==> config.mk <==
export PLATFORM = ihp-sg13g2
export DESIGN_NAME = bus_cycle_ctrl_flat
export DESIGN_NICKNAME = d
export VERILOG_FILES = /design/src/rtl/bus_pkg.sv /design/src/rtl/bus_cycle_ctrl_if.sv /design/src/rtl/addr_decode.sv /design/src/rtl/bus_cycle_ctrl.sv /design/src/flat_wrapper.sv
export SDC_FILE = /design/constraint.sdc
export NUM_CORES = 1
export LEC_CHECK = 0
export ABC_AREA = 1
export BUFFER_PORTS_ARGS = -buffer_cell sg13g2_buf_4
export CORE_AREA = 30 30 139 142
export DETAILED_ROUTE_END_ITERATION = 10
export DIE_AREA = 0 0 169 172
export GPL_TIMING_DRIVEN = 0
export PLACE_DENSITY = 0.41
export SLEW_MARGIN = 5
export SYNTH_ARGS = -nofsm -noshare
export SYNTH_HDL_FRONTEND = slang
export SYNTH_SLANG_ARGS = --single-unit
export TNS_END_PERCENT = 10
==> constraint.sdc <==
create_clock -name CLK -period 1.6 [get_ports CLK]
set_clock_uncertainty 0.15 [all_clocks]
set_input_delay 0.08 -clock CLK [delete_from_list [all_inputs] [get_ports CLK]]
set_output_delay 0.08 -clock CLK [all_outputs]
set_load 0.1 [all_outputs]
==> src/rtl/bus_pkg.sv <==
// Shared types and constants for the bus cycle controller:
// FSM states, chip-select indices, I/O page bases and the wait-count type.
package bus_pkg;

  typedef enum logic [2:0] {
    S_IDLE = 3'd0,
    S_ADDR = 3'd1,
    S_WAIT = 3'd2,
    S_XFER = 3'd3,
    S_HOLD = 3'd4
  } bus_state_e;

  localparam int CS_MEM_LO = 0;
  localparam int CS_MEM_HI = 1;
  localparam int CS_IO_A   = 2;
  localparam int CS_IO_B   = 3;

  localparam logic [11:0] IO_A_BASE = 12'hFF0;
  localparam logic [11:0] IO_B_BASE = 12'h1C0;

  typedef logic [2:0] wait_cnt_t;

  // Debug view of the controller's internal state.
  typedef struct packed {
    bus_state_e  state;
    wait_cnt_t   wait_cnt;
    logic        iom;
    logic [19:0] addr;
  } bus_dbg_t;

endpackage

==> src/rtl/bus_cycle_ctrl_if.sv <==
// CPU-side bus signals of the cycle controller.
// The CPU (master) drives ALE/IOM/RD/WR/ADDRESS; the controller (slave) drives
// CS/LOAD/OE/WE/READY/ERR. RD and WR are active-low strobes; READY low = wait.
interface bus_cycle_ctrl_if;
  logic        ALE;
  logic        IOM;
  logic        RD;
  logic        WR;
  logic [19:0] ADDRESS;
  logic [3:0]  CS;
  logic        LOAD;
  logic        OE;
  logic        WE;
  logic        READY;
  logic        ERR;

  modport master (
    output ALE, IOM, RD, WR, ADDRESS,
    input  CS, LOAD, OE, WE, READY, ERR
  );

  modport slave (
    input  ALE, IOM, RD, WR, ADDRESS,
    output CS, LOAD, OE, WE, READY, ERR
  );
endinterface

==> src/rtl/addr_decode.sv <==
// Combinational region decode of the captured address/IOM into a one-hot
// device select; an I/O address outside both known pages is a miss.
module addr_decode
  import bus_pkg::*;
(
  input  logic        a19,
  input  logic [11:0] io_page,
  input  logic        iom,
  output logic [3:0]  cs,
  output logic        miss
);

  always_comb begin
    cs   = 4'b0000;
    miss = 1'b0;
    if (!iom) begin
      if (a19) cs[CS_MEM_HI] = 1'b1;
      else     cs[CS_MEM_LO] = 1'b1;
    end else if (io_page == IO_A_BASE) begin
      cs[CS_IO_A] = 1'b1;
    end else if (io_page == IO_B_BASE) begin
      cs[CS_IO_B] = 1'b1;
    end else begin
      miss = 1'b1;
    end
  end

endmodule

==> src/rtl/bus_cycle_ctrl.sv <==
// Bus cycle controller: latches the address on ALE, decodes a device select,
// inserts per-region wait states and generates OE/WE/READY/ERR.
module bus_cycle_ctrl
  import bus_pkg::*;
#(
  parameter int WAIT_MEM0 = 0,
  parameter int WAIT_MEM1 = 1,
  parameter int WAIT_IO   = 2
) (
  input  logic                   CLK,
  input  logic                   RESET,
  bus_cycle_ctrl_if.slave        bus,
  output bus_dbg_t               dbg
);

  bus_state_e  state_q, state_d;
  logic [19:0] addr_q, addr_d;
  logic        iom_q, iom_d;
  wait_cnt_t   cnt_q, cnt_d;
  logic        err_q, err_d;
  logic        is_wr_q, is_wr_d;
  logic        proto_q, proto_d;

  logic [3:0]  dec_cs;
  logic        dec_miss;
  wait_cnt_t   region_wait;
  logic        active, both_low, one_low;
  logic [3:0]  cs;
  logic        load, oe, we, ready;

  addr_decode u_addr_decode (
    .a19     (addr_q[19]),
    .io_page (addr_q[15:4]),
    .iom     (iom_q),
    .cs      (dec_cs),
    .miss    (dec_miss)
  );

  assign active   = (state_q != S_IDLE);
  assign both_low = ~bus.RD & ~bus.WR;
  assign one_low  = bus.RD ^ bus.WR;

  always_comb begin
    region_wait = 3'd0;
    if (dec_miss)       region_wait = 3'd0;
    else if (iom_q)     region_wait = wait_cnt_t'(WAIT_IO);
    else if (addr_q[19]) region_wait = wait_cnt_t'(WAIT_MEM1);
    else                region_wait = wait_cnt_t'(WAIT_MEM0);
  end

  always_comb begin
    state_d = state_q;
    addr_d  = addr_q;
    iom_d   = iom_q;
    cnt_d   = cnt_q;
    err_d   = err_q;
    is_wr_d = is_wr_q;
    proto_d = proto_q;
    cs      = active ? dec_cs : 4'b0000;
    load    = 1'b0;
    oe      = 1'b0;
    we      = 1'b0;
    ready   = (state_q != S_WAIT);

    if (active && dec_miss) err_d = 1'b1;

    if (bus.ALE) begin
      // A new ALE always starts a fresh cycle, aborting any cycle in flight.
      addr_d  = bus.ADDRESS;
      iom_d   = bus.IOM;
      load    = 1'b1;
      proto_d = 1'b0;
      state_d = S_ADDR;
    end else if (active && (both_low || proto_q)) begin
      // Both strobes low: freeze here until both are released, then abandon.
      if (both_low) err_d = 1'b1;
      proto_d = 1'b1;
      if (bus.RD && bus.WR) begin
        proto_d = 1'b0;
        state_d = S_IDLE;
      end
    end else begin
      case (state_q)
        S_IDLE: state_d = S_IDLE;
        S_ADDR: begin
          if (one_low) begin
            cnt_d   = region_wait;
            is_wr_d = ~bus.WR;
            state_d = (region_wait != 3'd0) ? S_WAIT : S_XFER;
          end
        end
        S_WAIT: begin
          if (cnt_q != 3'd0) cnt_d = cnt_q - 3'd1;
          if (cnt_q <= 3'd1) state_d = S_XFER;
        end
        S_XFER: begin
          oe      = ~bus.RD & ~dec_miss;
          we      = is_wr_q & ~dec_miss;
          state_d = S_HOLD;
        end
        S_HOLD: begin
          oe = ~bus.RD & ~dec_miss;
          if (bus.RD && bus.WR) state_d = S_IDLE;
        end
        default: state_d = S_IDLE;
      endcase
    end

    // Reset wins over everything, including strobes in flight.
    if (RESET) begin
      cs    = 4'b0000;
      load  = 1'b0;
      oe    = 1'b0;
      we    = 1'b0;
      ready = 1'b1;
    end
  end

  always_ff @(posedge CLK) begin
    if (RESET) begin
      state_q <= S_IDLE;
      addr_q  <= 20'h0;
      iom_q   <= 1'b0;
      cnt_q   <= 3'd0;
      err_q   <= 1'b0;
      is_wr_q <= 1'b0;
      proto_q <= 1'b0;
    end else begin
      state_q <= state_d;
      addr_q  <= addr_d;
      iom_q   <= iom_d;
      cnt_q   <= cnt_d;
      err_q   <= err_d;
      is_wr_q <= is_wr_d;
      proto_q <= proto_d;
    end
  end

  assign bus.CS    = cs;
  assign bus.LOAD  = load;
  assign bus.OE    = oe;
  assign bus.WE    = we;
  assign bus.READY = ready;
  assign bus.ERR   = err_q;

  assign dbg = '{state: state_q, wait_cnt: cnt_q, iom: iom_q, addr: addr_q};

endmodule

==> src/flat_wrapper.sv <==
// flat-port wrapper written by rule: the top's interface ports become plain ports
module bus_cycle_ctrl_flat import bus_pkg::*;
#(
  parameter int WAIT_MEM0 = 0,
  parameter int WAIT_MEM1 = 1,
  parameter int WAIT_IO   = 2
)
  (CLK, RESET, dbg, bus_ALE, bus_IOM, bus_RD, bus_WR, bus_ADDRESS, bus_CS, bus_LOAD, bus_OE, bus_WE, bus_READY, bus_ERR);
  bus_cycle_ctrl_if bus_i ();
  input  logic CLK;
  input  logic RESET;
  output bus_dbg_t dbg;
  input wire logic [$bits(bus_i.ALE)-1:0] bus_ALE;
  input wire logic [$bits(bus_i.IOM)-1:0] bus_IOM;
  input wire logic [$bits(bus_i.RD)-1:0] bus_RD;
  input wire logic [$bits(bus_i.WR)-1:0] bus_WR;
  input wire logic [$bits(bus_i.ADDRESS)-1:0] bus_ADDRESS;
  output wire logic [$bits(bus_i.CS)-1:0] bus_CS;
  output wire logic [$bits(bus_i.LOAD)-1:0] bus_LOAD;
  output wire logic [$bits(bus_i.OE)-1:0] bus_OE;
  output wire logic [$bits(bus_i.WE)-1:0] bus_WE;
  output wire logic [$bits(bus_i.READY)-1:0] bus_READY;
  output wire logic [$bits(bus_i.ERR)-1:0] bus_ERR;
  assign bus_i.ALE = bus_ALE;
  assign bus_i.IOM = bus_IOM;
  assign bus_i.RD = bus_RD;
  assign bus_i.WR = bus_WR;
  assign bus_i.ADDRESS = bus_ADDRESS;
  assign bus_CS = bus_i.CS;
  assign bus_LOAD = bus_i.LOAD;
  assign bus_OE = bus_i.OE;
  assign bus_WE = bus_i.WE;
  assign bus_READY = bus_i.READY;
  assign bus_ERR = bus_i.ERR;
  bus_cycle_ctrl #(.WAIT_MEM0(WAIT_MEM0), .WAIT_MEM1(WAIT_MEM1), .WAIT_IO(WAIT_IO)) u_core (.CLK(CLK), .RESET(RESET), .bus(bus_i), .dbg(dbg));
endmodule
==> results of run 1 <==
[power by group through the flow]
stage	logic (µW)	clock network (µW)	registers (µW)
floorplan	117	0	1210
global placement	351	0	1090
detailed placement	351	0	1090
CTS	391	418	1080
global route	417	447	1090
finish	390	400	1080
[what timing repair did]
item	CTS	global route
hold buffers	25	0
hold endpoints to repair	27	0
endpoints found under the setup margin	0	3
setup buffers	0	0
gates resized for setup	0	6
[cells in the final DEF (no fill, tap or decap), drive strengths merged, types with 5 or more instances in the layout]
cell | synthesis | final
dlygate4sd3 | 0 | 25
buf | 6 | 80
tiehi | 1 | 30
nor3 | 8 | 8
nor2 | 31 | 31
inv | 39 | 41
nand2 | 42 | 42
a21oi | 13 | 13
o21ai | 29 | 29
nand3 | 5 | 5
dfrbpq | 30 | 30
[metrics by stage]
step           TNS, ns  cell area (µm²)
2_1_floorplan    -1.61             3090
3_3_place_gp         0             3980
3_5_place_dp         0             4010
4_1_cts              0             4560
5_1_grt              0             4580
6_report             0             4580
[layer usage]
metal	vias to the layer above	GRT usage (%)
Metal2	703	9.23
Metal5	-	0
Metal3	14	6.30
Metal1	910	-
Metal4	0	0
[flip-flops by register name, indices dropped and copies added (netlist names)]
signal,count
u_core.addr_q,20
u_core.cnt_q,3
u_core.state_q,3
u_core.bus.ERR,1
u_core.iom_q,1
u_core.is_wr_q,1
u_core.proto_q,1
[worst max-delay path, stage by stage (launching register included)]
cell and delay, ns:
dfrbpq_1 0.23, nor2_1 0.08, nand2_1 0.11, nand2b_2 0.16
nor3_2 0.11, o21ai_1 0.08, a21oi_1 0.08, dlygate4sd3_1 0.38
[logic make-up (layout without fill, tap and decap cells)]
group                  after synthesis  after routing  synth area share, %
AOI/OAI and AO/OA                   43             43                 14.2
other                                1             30                0.253
DFF                                 30             30                 51.3
and+or+nand+nor                     93             93                 25.0
buffers and inverters               45            146                 9.19
[area by class of cell]
class / instances / share of cell area (%)
timing repair buffer: 90 / 29.0
clock inverter: 2 / 0.237
multi-input combinational: 136 / 25.2
inverter: 39 / 4.83
clock buffer: 9 / 2.85
sequential: 30 / 32.1
buffer: 6 / 0.950
tie: 30 / 4.75
[how the worst min path moves through the flow]
stage               cells past startpoint           start                             end
global placement                        3  bus_ADDRESS[0]   u_core.addr_q[0]$_SDFFE_PP0P_
detailed placement                      3  bus_ADDRESS[5]   u_core.addr_q[5]$_SDFFE_PP0P_
floorplan                               1           RESET    u_core.cnt_q[1]$_SDFFE_PP0P_
finish                                  4          bus_RD       u_core.bus.ERR$_SDFF_PP0_
CTS                                     4          bus_RD       u_core.bus.ERR$_SDFF_PP0_
global route                            4          bus_RD  u_core.state_q[2]$_SDFFE_PP0P_
==> impl_metrics.csv, run 1 <==
group,metric,value,unit
clock_tree,clock-sinks,30,
setup_path,crit_arrival,1.45,ns
logic_synthesis,yosysUniqueCellTypes,18,
sta,finalSetupViolations,0,
grt,overflow,0,
placement,dp.cells,306,
setup_path,worst_r2r_path_depth,7,
logic_synthesis,syn_area,0.00286,mm²
logic_synthesis,yosys_most_used_dff,"dfrbpq_1",
logic_synthesis,synth-warning-count,1,
sta,finalCritPeriodShare,93.1,%
pwr,power.leakage,0.479,µW
floorplanning,floorplan.io_pins,62,
detailed_routing,detailroute.via_count,1627,
sta,timing_worst_slew_pin_value,0.287,ns
floorplanning,coreArea,0.0119,mm²
final_layout,layout.nets,368,
setup_path,worst_r2r_endpoint,"u_core.is_wr_q$_SDFFE_PP0P_",
logic_synthesis,synth_area_per_cell,13.5,µm²
logic_synthesis,synth_largest_area_cell,"dfrbpq_1",
setup_path,crit-reg2reg-launch,"u_core.state_q[1]$_SDFFE_PP0P_",
pwr,p_int,1410,µW
clock_tree,cts_htree_levels,3,
floorplanning,tapCellCount,0,
placement,numPortBuffers,61,
clock_tree,clock_tree_from_tritoncts,"done",
clock_tree,clock_buffers_created_by_tritoncts,9,
clock_tree,clock_latency,0.22,ns
pwr,sequentialPowerShare,57.8,%
sta,fin_crit,1.49,ns
floorplanning,floorplan.die.width,169,µm
run_status,run_status,"finished clean",
logic_synthesis,synth_area_leaders,"dfrbpq_1 (51%), nand2_1 (11%), o21ai_1 (9.2%), nor2_1 (7.6%), inv_1 (7.0%)",
final_layout,utilization,38.6,%
logic_synthesis,synth_cells,212,
final_layout,final.fill_count,811,
pwr,sw_frac_of_total,24.7,%
detailed_routing,detail_route.wl_per_cell,22.7,µm
final_layout,post_route_cells_drive_above_1_share,24.0,%
detailed_routing,wl_metal4,84,µm
setup_path,setup.worst_path.start,"u_core.state_q[1]$_SDFFE_PP0P_",
detailed_routing,route.detailed.vias_per_inst,4.76,
final_layout,areaGrowthSynthToFinish,60.1,%
sta,hold_ws,0.0294,ns
logic_synthesis,synth.top_cells.by_count,"nand2_1 (42), inv_1 (37), dfrbpq_1 (30), nor2_1 (30), o21ai_1 (29)",
grt,globalRouteTotalUtil,3.80,%
setup_path,crit_end,"u_core.is_wr_q$_SDFFE_PP0P_",
final_layout,register_area,0.00147,mm²
detailed_routing,wl_metal3,3570,µm
clock_tree,cts.reportedPaths.clkPinSlew,0.04,ns
setup_path,timing.critical_path.required,1.56,ns
grt,maximum_number_of_pins_on_one_net_before_global_route_repair,9,
detailed_routing,drt_iter0_drc,56,
sta,worst_slew_margin_rel,88.5,%
detailed_routing,number_of_nets_with_antenna_violations_after_routing,0,
logic_synthesis,synth.most_common_cell,"nand2_1",
logic_synthesis,synth.ff_latch_count,30,
pwr,clock_power_share,21.4,%
placement,dp.final_hpwl,6320,µm
grt,grt_pass1_wl,11700,µm
setup_path,timing_worst_setup_path_type,"reg2reg",
clock_tree,cts_root_buf,"buf_4",
placement,dp_worst_setup_slack,0.267,ns
detailed_routing,drcViolationCount,0,
worst_hold_path,hold_path_class,"in2reg",
detailed_routing,wl,7780,µm
setup_path,worstSetupStartpointType,"register",
floorplanning,initial_utilization,24.1,%
placement,placer_s_final_routability_congestion_estimate,0.521,
sta,fin_ws,0.110,ns
pwr,worst_ir_drop_vdd,2.58,mV
detailed_routing,wirelength_metal2,4120,µm
setup_path,critical_path_peak_fanout,6,
pwr,comb_power_share,20.8,%
sta,rsz0062_at_grt,"no",
sta,max_freq,671,MHz
clock_tree,cts_buffer_depth,2,
job,cap_violations,0,
grt,antenna_violations_before_repair,0,
logic_synthesis,synth_sequential_area_ratio,51.3,%
logic_synthesis,synth.top_cell.area_share,51.3,%
detailed_routing,top_signal_layer_used,"Metal4",
sta,final-hold-violation-count,0,
floorplanning,die_footprint,0.0291,mm²
pwr,total_power,1870,µW
setup_path,ff2ff_setup_slack,0.11,ns
pwr,p_sw,463,µW
sta,fanout_violations,0,
pwr,pwr_density_cell,409,mW/mm²
final_layout,multi_input_area,0.00116,mm²
floorplanning,fp.dieH,172,µm
floorplanning,rows,29,
final_layout,insertedDiodeCount,0,
sta,final_max_slew_viol_count,0,
detailed_routing,drt-pass1-iter-count,4,
final_layout,finalNonFillerCells,342,
setup_path,worst_setup_path_end_kind,"register",
grt,vias_in_the_first_global_route,1725,
No activity file was read; power rests on OpenSTA's default activity.
==> run 2, diff against run 1 <==
Settings changed: ABC_AREA 1 to not set, CORE_AREA 30 30 139 142 to 30 30 115 118, DIE_AREA 0 0 169 172 to 0 0 145 148, PLACE_DENSITY 0.41 to 0.67.
==> impl_metrics.csv, run 2 <==
group,metric,value,unit
clock_tree,cts_htree_levels,3,
sta,final-hold-violation-count,0,
pwr,power.leakage,0.183,µW
clock_tree,clock_buffers_created_by_tritoncts,9,
floorplanning,floorplan.io_pins,62,
logic_synthesis,synth_area_leaders,"dfrbpq_1 (47%), nand2_1 (12%), a21oi_1 (7.9%), buf_1 (2.6%), nor4_1 (2.5%)",
logic_synthesis,yosys_most_used_dff,"dfrbpq_1",
final_layout,layout.nets,376,
final_layout,register_with_the_highest_flop_count,"u_core.addr_q",
logic_synthesis,synth_cells,209,
floorplanning,tapCellCount,0,
logic_synthesis,synth.top_cell.area_share,47.4,%
final_layout,final.fill_count,379,
final_layout,insertedDiodeCount,0,
sta,fin_crit,1.58,ns
sta,hold_ws,0.0186,ns
sta,max_freq,634,MHz
grt,vias_in_the_first_global_route,1836,
grt,antenna_violations_before_repair,0,
logic_synthesis,synth_largest_area_cell,"dfrbpq_1",
sta,final_max_slew_viol_count,0,
final_layout,layout_commonest_cell,"buf_4",
job,cap_violations,0,
setup_path,timing_worst_setup_path_type,"reg2out",
grt,globalRouteTotalUtil,5.13,%
clock_tree,clock_tree_from_tritoncts,"done",
grt,overflow,0,
setup_path,crit_arrival,1.35,ns
grt,grt_pass1_wl,12200,µm
clock_tree,cts.reportedPaths.clkPinSlew,0.04,ns
detailed_routing,route.detailed.vias_per_inst,5.14,
logic_synthesis,synth.most_common_cell,"nand2_1",
placement,numPortBuffers,59,
sta,timing_worst_slew_pin_value,0.246,ns
sta,worst_slew_margin_rel,90.2,%
final_layout,areaGrowthSynthToFinish,60.5,%
floorplanning,floorplan.die.width,145,µm
clock_tree,clock-sinks,30,
pwr,total_power,1890,µW
floorplanning,rows,23,
detailed_routing,drt-pass1-iter-count,4,
setup_path,worst_setup_path_end_kind,"output pin",
pwr,worst_ir_drop_vdd,4.29,mV
clock_tree,cts_root_buf,"buf_4",
logic_synthesis,synth.top_cells.by_count,"nand2_1 (50), dfrbpq_1 (30), a21oi_1 (27)",
sta,finalSetupViolations,0,
logic_synthesis,syn_area,0.00310,mm²
detailed_routing,wl,8070,µm
final_layout,post_route_cells_drive_above_1_share,29.1,%
floorplanning,die_footprint,0.0215,mm²
detailed_routing,detailroute.via_count,1821,
run_status,run_status,"finished clean",
sta,fanout_violations,0,
logic_synthesis,synth.ff_latch_count,30,
grt,maximum_number_of_pins_on_one_net_before_global_route_repair,9,
floorplanning,initial_utilization,42.2,%
placement,placer_s_final_routability_congestion_estimate,0.522,
clock_tree,clock_latency,0.23,ns
setup_path,worstSetupStartpointType,"register",
detailed_routing,detail_route.wl_per_cell,22.8,µm
logic_synthesis,synth_sequential_area_ratio,47.4,%
setup_path,timing.critical_path.required,1.37,ns
sta,rsz0062_at_grt,"yes",
sta,finalCritPeriodShare,98.6,%
logic_synthesis,synth-warning-count,1,
detailed_routing,drt_iter0_drc,108,
detailed_routing,drcViolationCount,0,
worst_hold_path,hold_path_class,"in2reg",
clock_tree,cts_buffer_depth,2,
floorplanning,fp.dieH,148,µm
final_layout,reg_top3,"u_core.addr_q: 20 flops, u_core.cnt_q: 3 flops, u_core.state_q: 3 flops",
final_layout,largest_register_ffs,20,
placement,dp.final_hpwl,6210,µm
logic_synthesis,synth_area_per_cell,14.8,µm²
setup_path,critical_path_peak_fanout,4,
final_layout,final_cell_mix,"buf_4 (65), nand2_1 (50), buf_1 (33)",
floorplanning,coreArea,0.00734,mm²
logic_synthesis,yosysUniqueCellTypes,31,
detailed_routing,number_of_nets_with_antenna_violations_after_routing,0,
pwr,pwr_density_cell,379,mW/mm²
==> run 2: area by class of cell <==
cell class                      instances  area (µm²)  share of cell area (%)
Buffer                                 14         127                    2.55
Clock buffer                           13         160                    3.21
Multi-Input combinational cell        155        1510                    30.3
Timing Repair Buffer                  101        1410                    28.3
Tie cell                               30         218                    4.37
Clock inverter                          2        10.9                   0.219
Inverter                                9        49.0                   0.984
Sequential cell                        30        1500                    30.0
==> run 2: worst paths after layout <==
| check | startpoint | to | slack [ns] | cells after the start |
|---|---|---|---|---|
| worst min register to register | u_core.cnt_q[2]$_SDFFE_PP0P_ | u_core.cnt_q[2]$_SDFFE_PP0P_ | 0.14 | 2 |
| worst max register to register | u_core.state_q[1]$_SDFFE_PP0P_ | u_core.state_q[2]$_SDFFE_PP0P_ | 0.19 | 6 |
| worst max-delay path | u_core.addr_q[15]$_SDFFE_PP0P_ | bus_WE | 0.02 | 6 |
| worst min-delay path | bus_ALE | u_core.addr_q[1]$_SDFFE_PP0P_ | 0.02 | 3 |
==> run 2: worst max-delay path, cell delays in order, from the launching register on <==
cell and delay (ns):
dfrbpq_2 0.20, nor4_2 0.16, a22oi_1 0.12, o21ai_1 0.16, nand2b_1 0.14, nor4_2 0.19, buf_8 0.15
==> run 2: stage by stage <==
step                area (µm²)  setup slack, ns  TNS [ns]  cells  util (%)
floorplan                 3390           -0.191    -0.540    238         -
global placement          4250            0.208         0    297      57.8
detailed placement        4330            0.169         0    308      58.9
CTS                       4890          -0.0124   -0.0124    346      66.6
global route              4980          -0.0744    -0.135    354      67.8
finish                    4980           0.0218         0    354      67.8
==> run 2: cell families (layout without fill, tap and decap cells) <==
| family | after synthesis | after routing | share of synthesized area [%] |
|---|---|---|---|
| DFF | 30 | 30 | 47.4 |
| other | 1 | 30 | 0.234 |
| and+or+nand+nor | 110 | 110 | 31.8 |
| AOI/OAI and AO/OA | 43 | 43 | 13.7 |
| muxes | 2 | 2 | 1.17 |
| buffers and inverters | 23 | 139 | 5.68 |
==> run 2: what timing repair did <==
action | CTS | global route
gates resized for setup | 3 | 3
endpoints found under the hold margin | 23 | 0
pin swaps | 0 | 4
hold buffers | 23 | 0
setup endpoints to repair | 3 | 4
setup buffers | 0 | 8
==> run 2: routing by layer <==
metal / wire [µm] / vias to the layer above / GRT usage [%]
Metal2: 4600 / 787 / 13.7
Metal5: 0 / - / 0
Metal3: 3310 / 37 / 7.56
Metal1: - / 997 / -
Metal4: 159 / 0 / 0
==> run 2: power breakdown <==
part / internal, µW / switching, µW
sequential: 1060 / 20.4
clock: 237 / 195
combinational: 144 / 231
total: 1440 / 446
==> run 3, diff against run 2 <==
==> constraint.sdc (replaced) <==
create_clock -name CLK -period 1.55 [get_ports CLK]
set_clock_uncertainty 0.15 [all_clocks]
set_input_delay 0.155 -clock CLK [delete_from_list [all_inputs] [get_ports CLK]]
set_output_delay 0.155 -clock CLK [all_outputs]
set_load 0.1 [all_outputs]
==> impl_metrics.csv, run 3 (synthesis gave the netlist of run 2 again) <==
group,metric,value,unit
job,cap_violations,0,
sta,max_freq,607,MHz
sta,worst_slew_margin_rel,90.2,%
final_layout,register_with_the_highest_flop_count,"u_core.addr_q",
pwr,total_power,1960,µW
pwr,worst_ir_drop_vdd,4.47,mV
setup_path,crit_arrival,1.34,ns
clock_tree,cts_root_buf,"buf_4",
setup_path,critical_path_peak_fanout,3,
final_layout,areaGrowthSynthToFinish,60.5,%
grt,antenna_violations_before_repair,0,
grt,maximum_number_of_pins_on_one_net_before_global_route_repair,9,
final_layout,layout_commonest_cell,"buf_4",
sta,finalSetupViolations,4,
grt,vias_in_the_first_global_route,1877,
sta,finalCritPeriodShare,106,%
detailed_routing,route.detailed.vias_per_inst,5.22,
final_layout,finish.instance_area,0.00498,mm²
sta,fin_crit,1.65,ns
run_status,failed_checks,"negative setup slack",
setup_path,worst_setup_path_end_kind,"output pin",
final_layout,insertedDiodeCount,0,
floorplanning,rows,23,
floorplanning,coreArea,0.00734,mm²
placement,dp_worst_setup_slack,0.0439,ns
final_layout,layout.nets,377,
grt,overflow,0,
pwr,pwr_density_cell,393,mW/mm²
floorplanning,floorplan.die.width,145,µm
grt,grt_pass1_wl,12500,µm
clock_tree,cts.reportedPaths.clkPinSlew,0.04,ns
floorplanning,tapCellCount,0,
sta,fin_ws,-0.0966,ns
clock_tree,clock_latency,0.23,ns
final_layout,largest_register_ffs,20,
clock_tree,clock_buffers_created_by_tritoncts,9,
placement,numPortBuffers,59,
pwr,sw_frac_of_total,23.8,%
clock_tree,cts_buffer_depth,2,
sta,fanout_violations,0,
detailed_routing,detailroute.via_count,1853,
sta,final_max_slew_viol_count,0,
placement,dp.final_hpwl,6210,µm
floorplanning,die_footprint,0.0215,mm²
setup_path,timing_worst_setup_path_type,"reg2out",
pwr,clock_power_share,22.8,%
setup_path,crit_path_max_incr_delay,0.20,ns
setup_path,cpMostUsedCell,"buf_1",
worst_hold_path,hold_path_class,"in2reg",
final_layout,utilization,67.8,%
detailed_routing,number_of_nets_with_antenna_violations_after_routing,0,
setup_path,cp_slowest_cell,"dfrbpq_2",
setup_path,worstPathCellList,"nor4_2 -> buf_1 -> buf_1 -> buf_1 -> buf_1 -> buf_1 -> buf_1 -> buf_1 -> nand2_2 -> nor2_2 -> buf_8",
placement,placer_s_final_routability_congestion_estimate,0.522,
setup_path,timing.critical_path.required,1.24,ns
pwr,p_int,1490,µW
clock_tree,clock-sinks,30,
clock_tree,clock_tree_from_tritoncts,"done",
sta,timing_worst_slew_pin_value,0.245,ns
placement,placed_standard_cell_area,0.00433,mm²
pwr,sequentialPowerShare,57.0,%
pwr,p_sw,465,µW
detailed_routing,drt_iter0_drc,131,
detailed_routing,drcViolationCount,0,
floorplanning,fp.dieH,148,µm
pwr,comb_power_share,20.2,%
detailed_routing,wl,8230,µm
sta,hold_ws,0.0688,ns
final_layout,final_cell_mix,"buf_4 (66), nand2_1 (49), buf_1 (35)",
sta,rsz0062_at_grt,"yes",
grt,globalRouteTotalUtil,5.27,%
clock_tree,cts_htree_levels,3,
sta,final-hold-violation-count,0,
floorplanning,floorplan.io_pins,62,
final_layout,reg_top3,"u_core.addr_q: 20 flops, u_core.cnt_q: 3 flops, u_core.state_q: 3 flops",
detailed_routing,detail_route.wl_per_cell,23.2,µm
setup_path,worstSetupStartpointType,"register",
pwr,power.leakage,0.183,µW
final_layout,post_route_cells_drive_above_1_share,29.6,%
floorplanning,initial_utilization,42.2,%
run_status,run_status,"finished with violations",
detailed_routing,drt-pass1-iter-count,4,
[run 3: final cells by class]
| type | count | area [µm²] |
|---|---|---|
| multi-input combinational | 155 | 1510 |
| clock inverter | 2 | 10.9 |
| sequential | 30 | 1500 |
| inverter | 9 | 49.0 |
| fill | 379 | 2370 |
| buffer | 14 | 127 |
| timing repair buffer | 102 | 1400 |
| clock buffer | 13 | 160 |
| tie | 30 | 218 |
[run 3: metal layers]
layer,wire [µm],global-route usage (%)
Metal2,4690,14.3
Metal3,3380,7.62
Metal4,154,0
Metal5,0,0
[run 3: final timing paths]
path / cells after the start / slack, ns / startpoint / endpoint
worst max-delay path: 11 / -0.1 / u_core.addr_q[15]$_SDFFE_PP0P_ / bus_CS[3]
worst min-delay path: 4 / 0.07 / bus_RD / u_core.proto_q$_SDFFE_PP0P_
worst max register to register: 5 / 0.21 / u_core.proto_q$_SDFFE_PP0P_ / u_core.state_q[0]$_SDFFE_PP0P_
worst min register to register: 2 / 0.14 / u_core.cnt_q[2]$_SDFFE_PP0P_ / u_core.cnt_q[2]$_SDFFE_PP0P_
[run 3: through the flow]
stage / instances / TNS (ns)
finish: 355 / -0.230
global route: 355 / -0.623
CTS: 354 / -0.189
detailed placement: 308 / 0
global placement: 297 / 0
floorplan: 238 / -1.19
[run 3: power by group through the flow]
| stage | logic, µW | registers (µW) | clock network, µW |
|---|---|---|---|
| after floorplan | 125 | 1230 | 0 |
| after global placement | 339 | 1130 | 0 |
| after detailed placement | 345 | 1130 | 0 |
| after CTS | 393 | 1110 | 459 |
| after global routing | 420 | 1120 | 486 |
| final | 395 | 1120 | 446 |
[run 3: timing repair]
action / 4_1_cts / 5_1_grt
endpoints found under the setup margin: 7 / 5
setup buffers: 10 / 1
hold buffers: 21 / 0
endpoints found under the hold margin: 21 / 0
gates cloned: 0 / 0
pin swaps: 6 / 1
gates resized for setup: 9 / 0
[run 3: worst max-delay path: cells and delay by family (launching register included)]
kind	cells	cell delay, ns
flip-flops	1	0.20
AND/OR/NAND/NOR	3	0.29
buffers and inverters	8	0.62
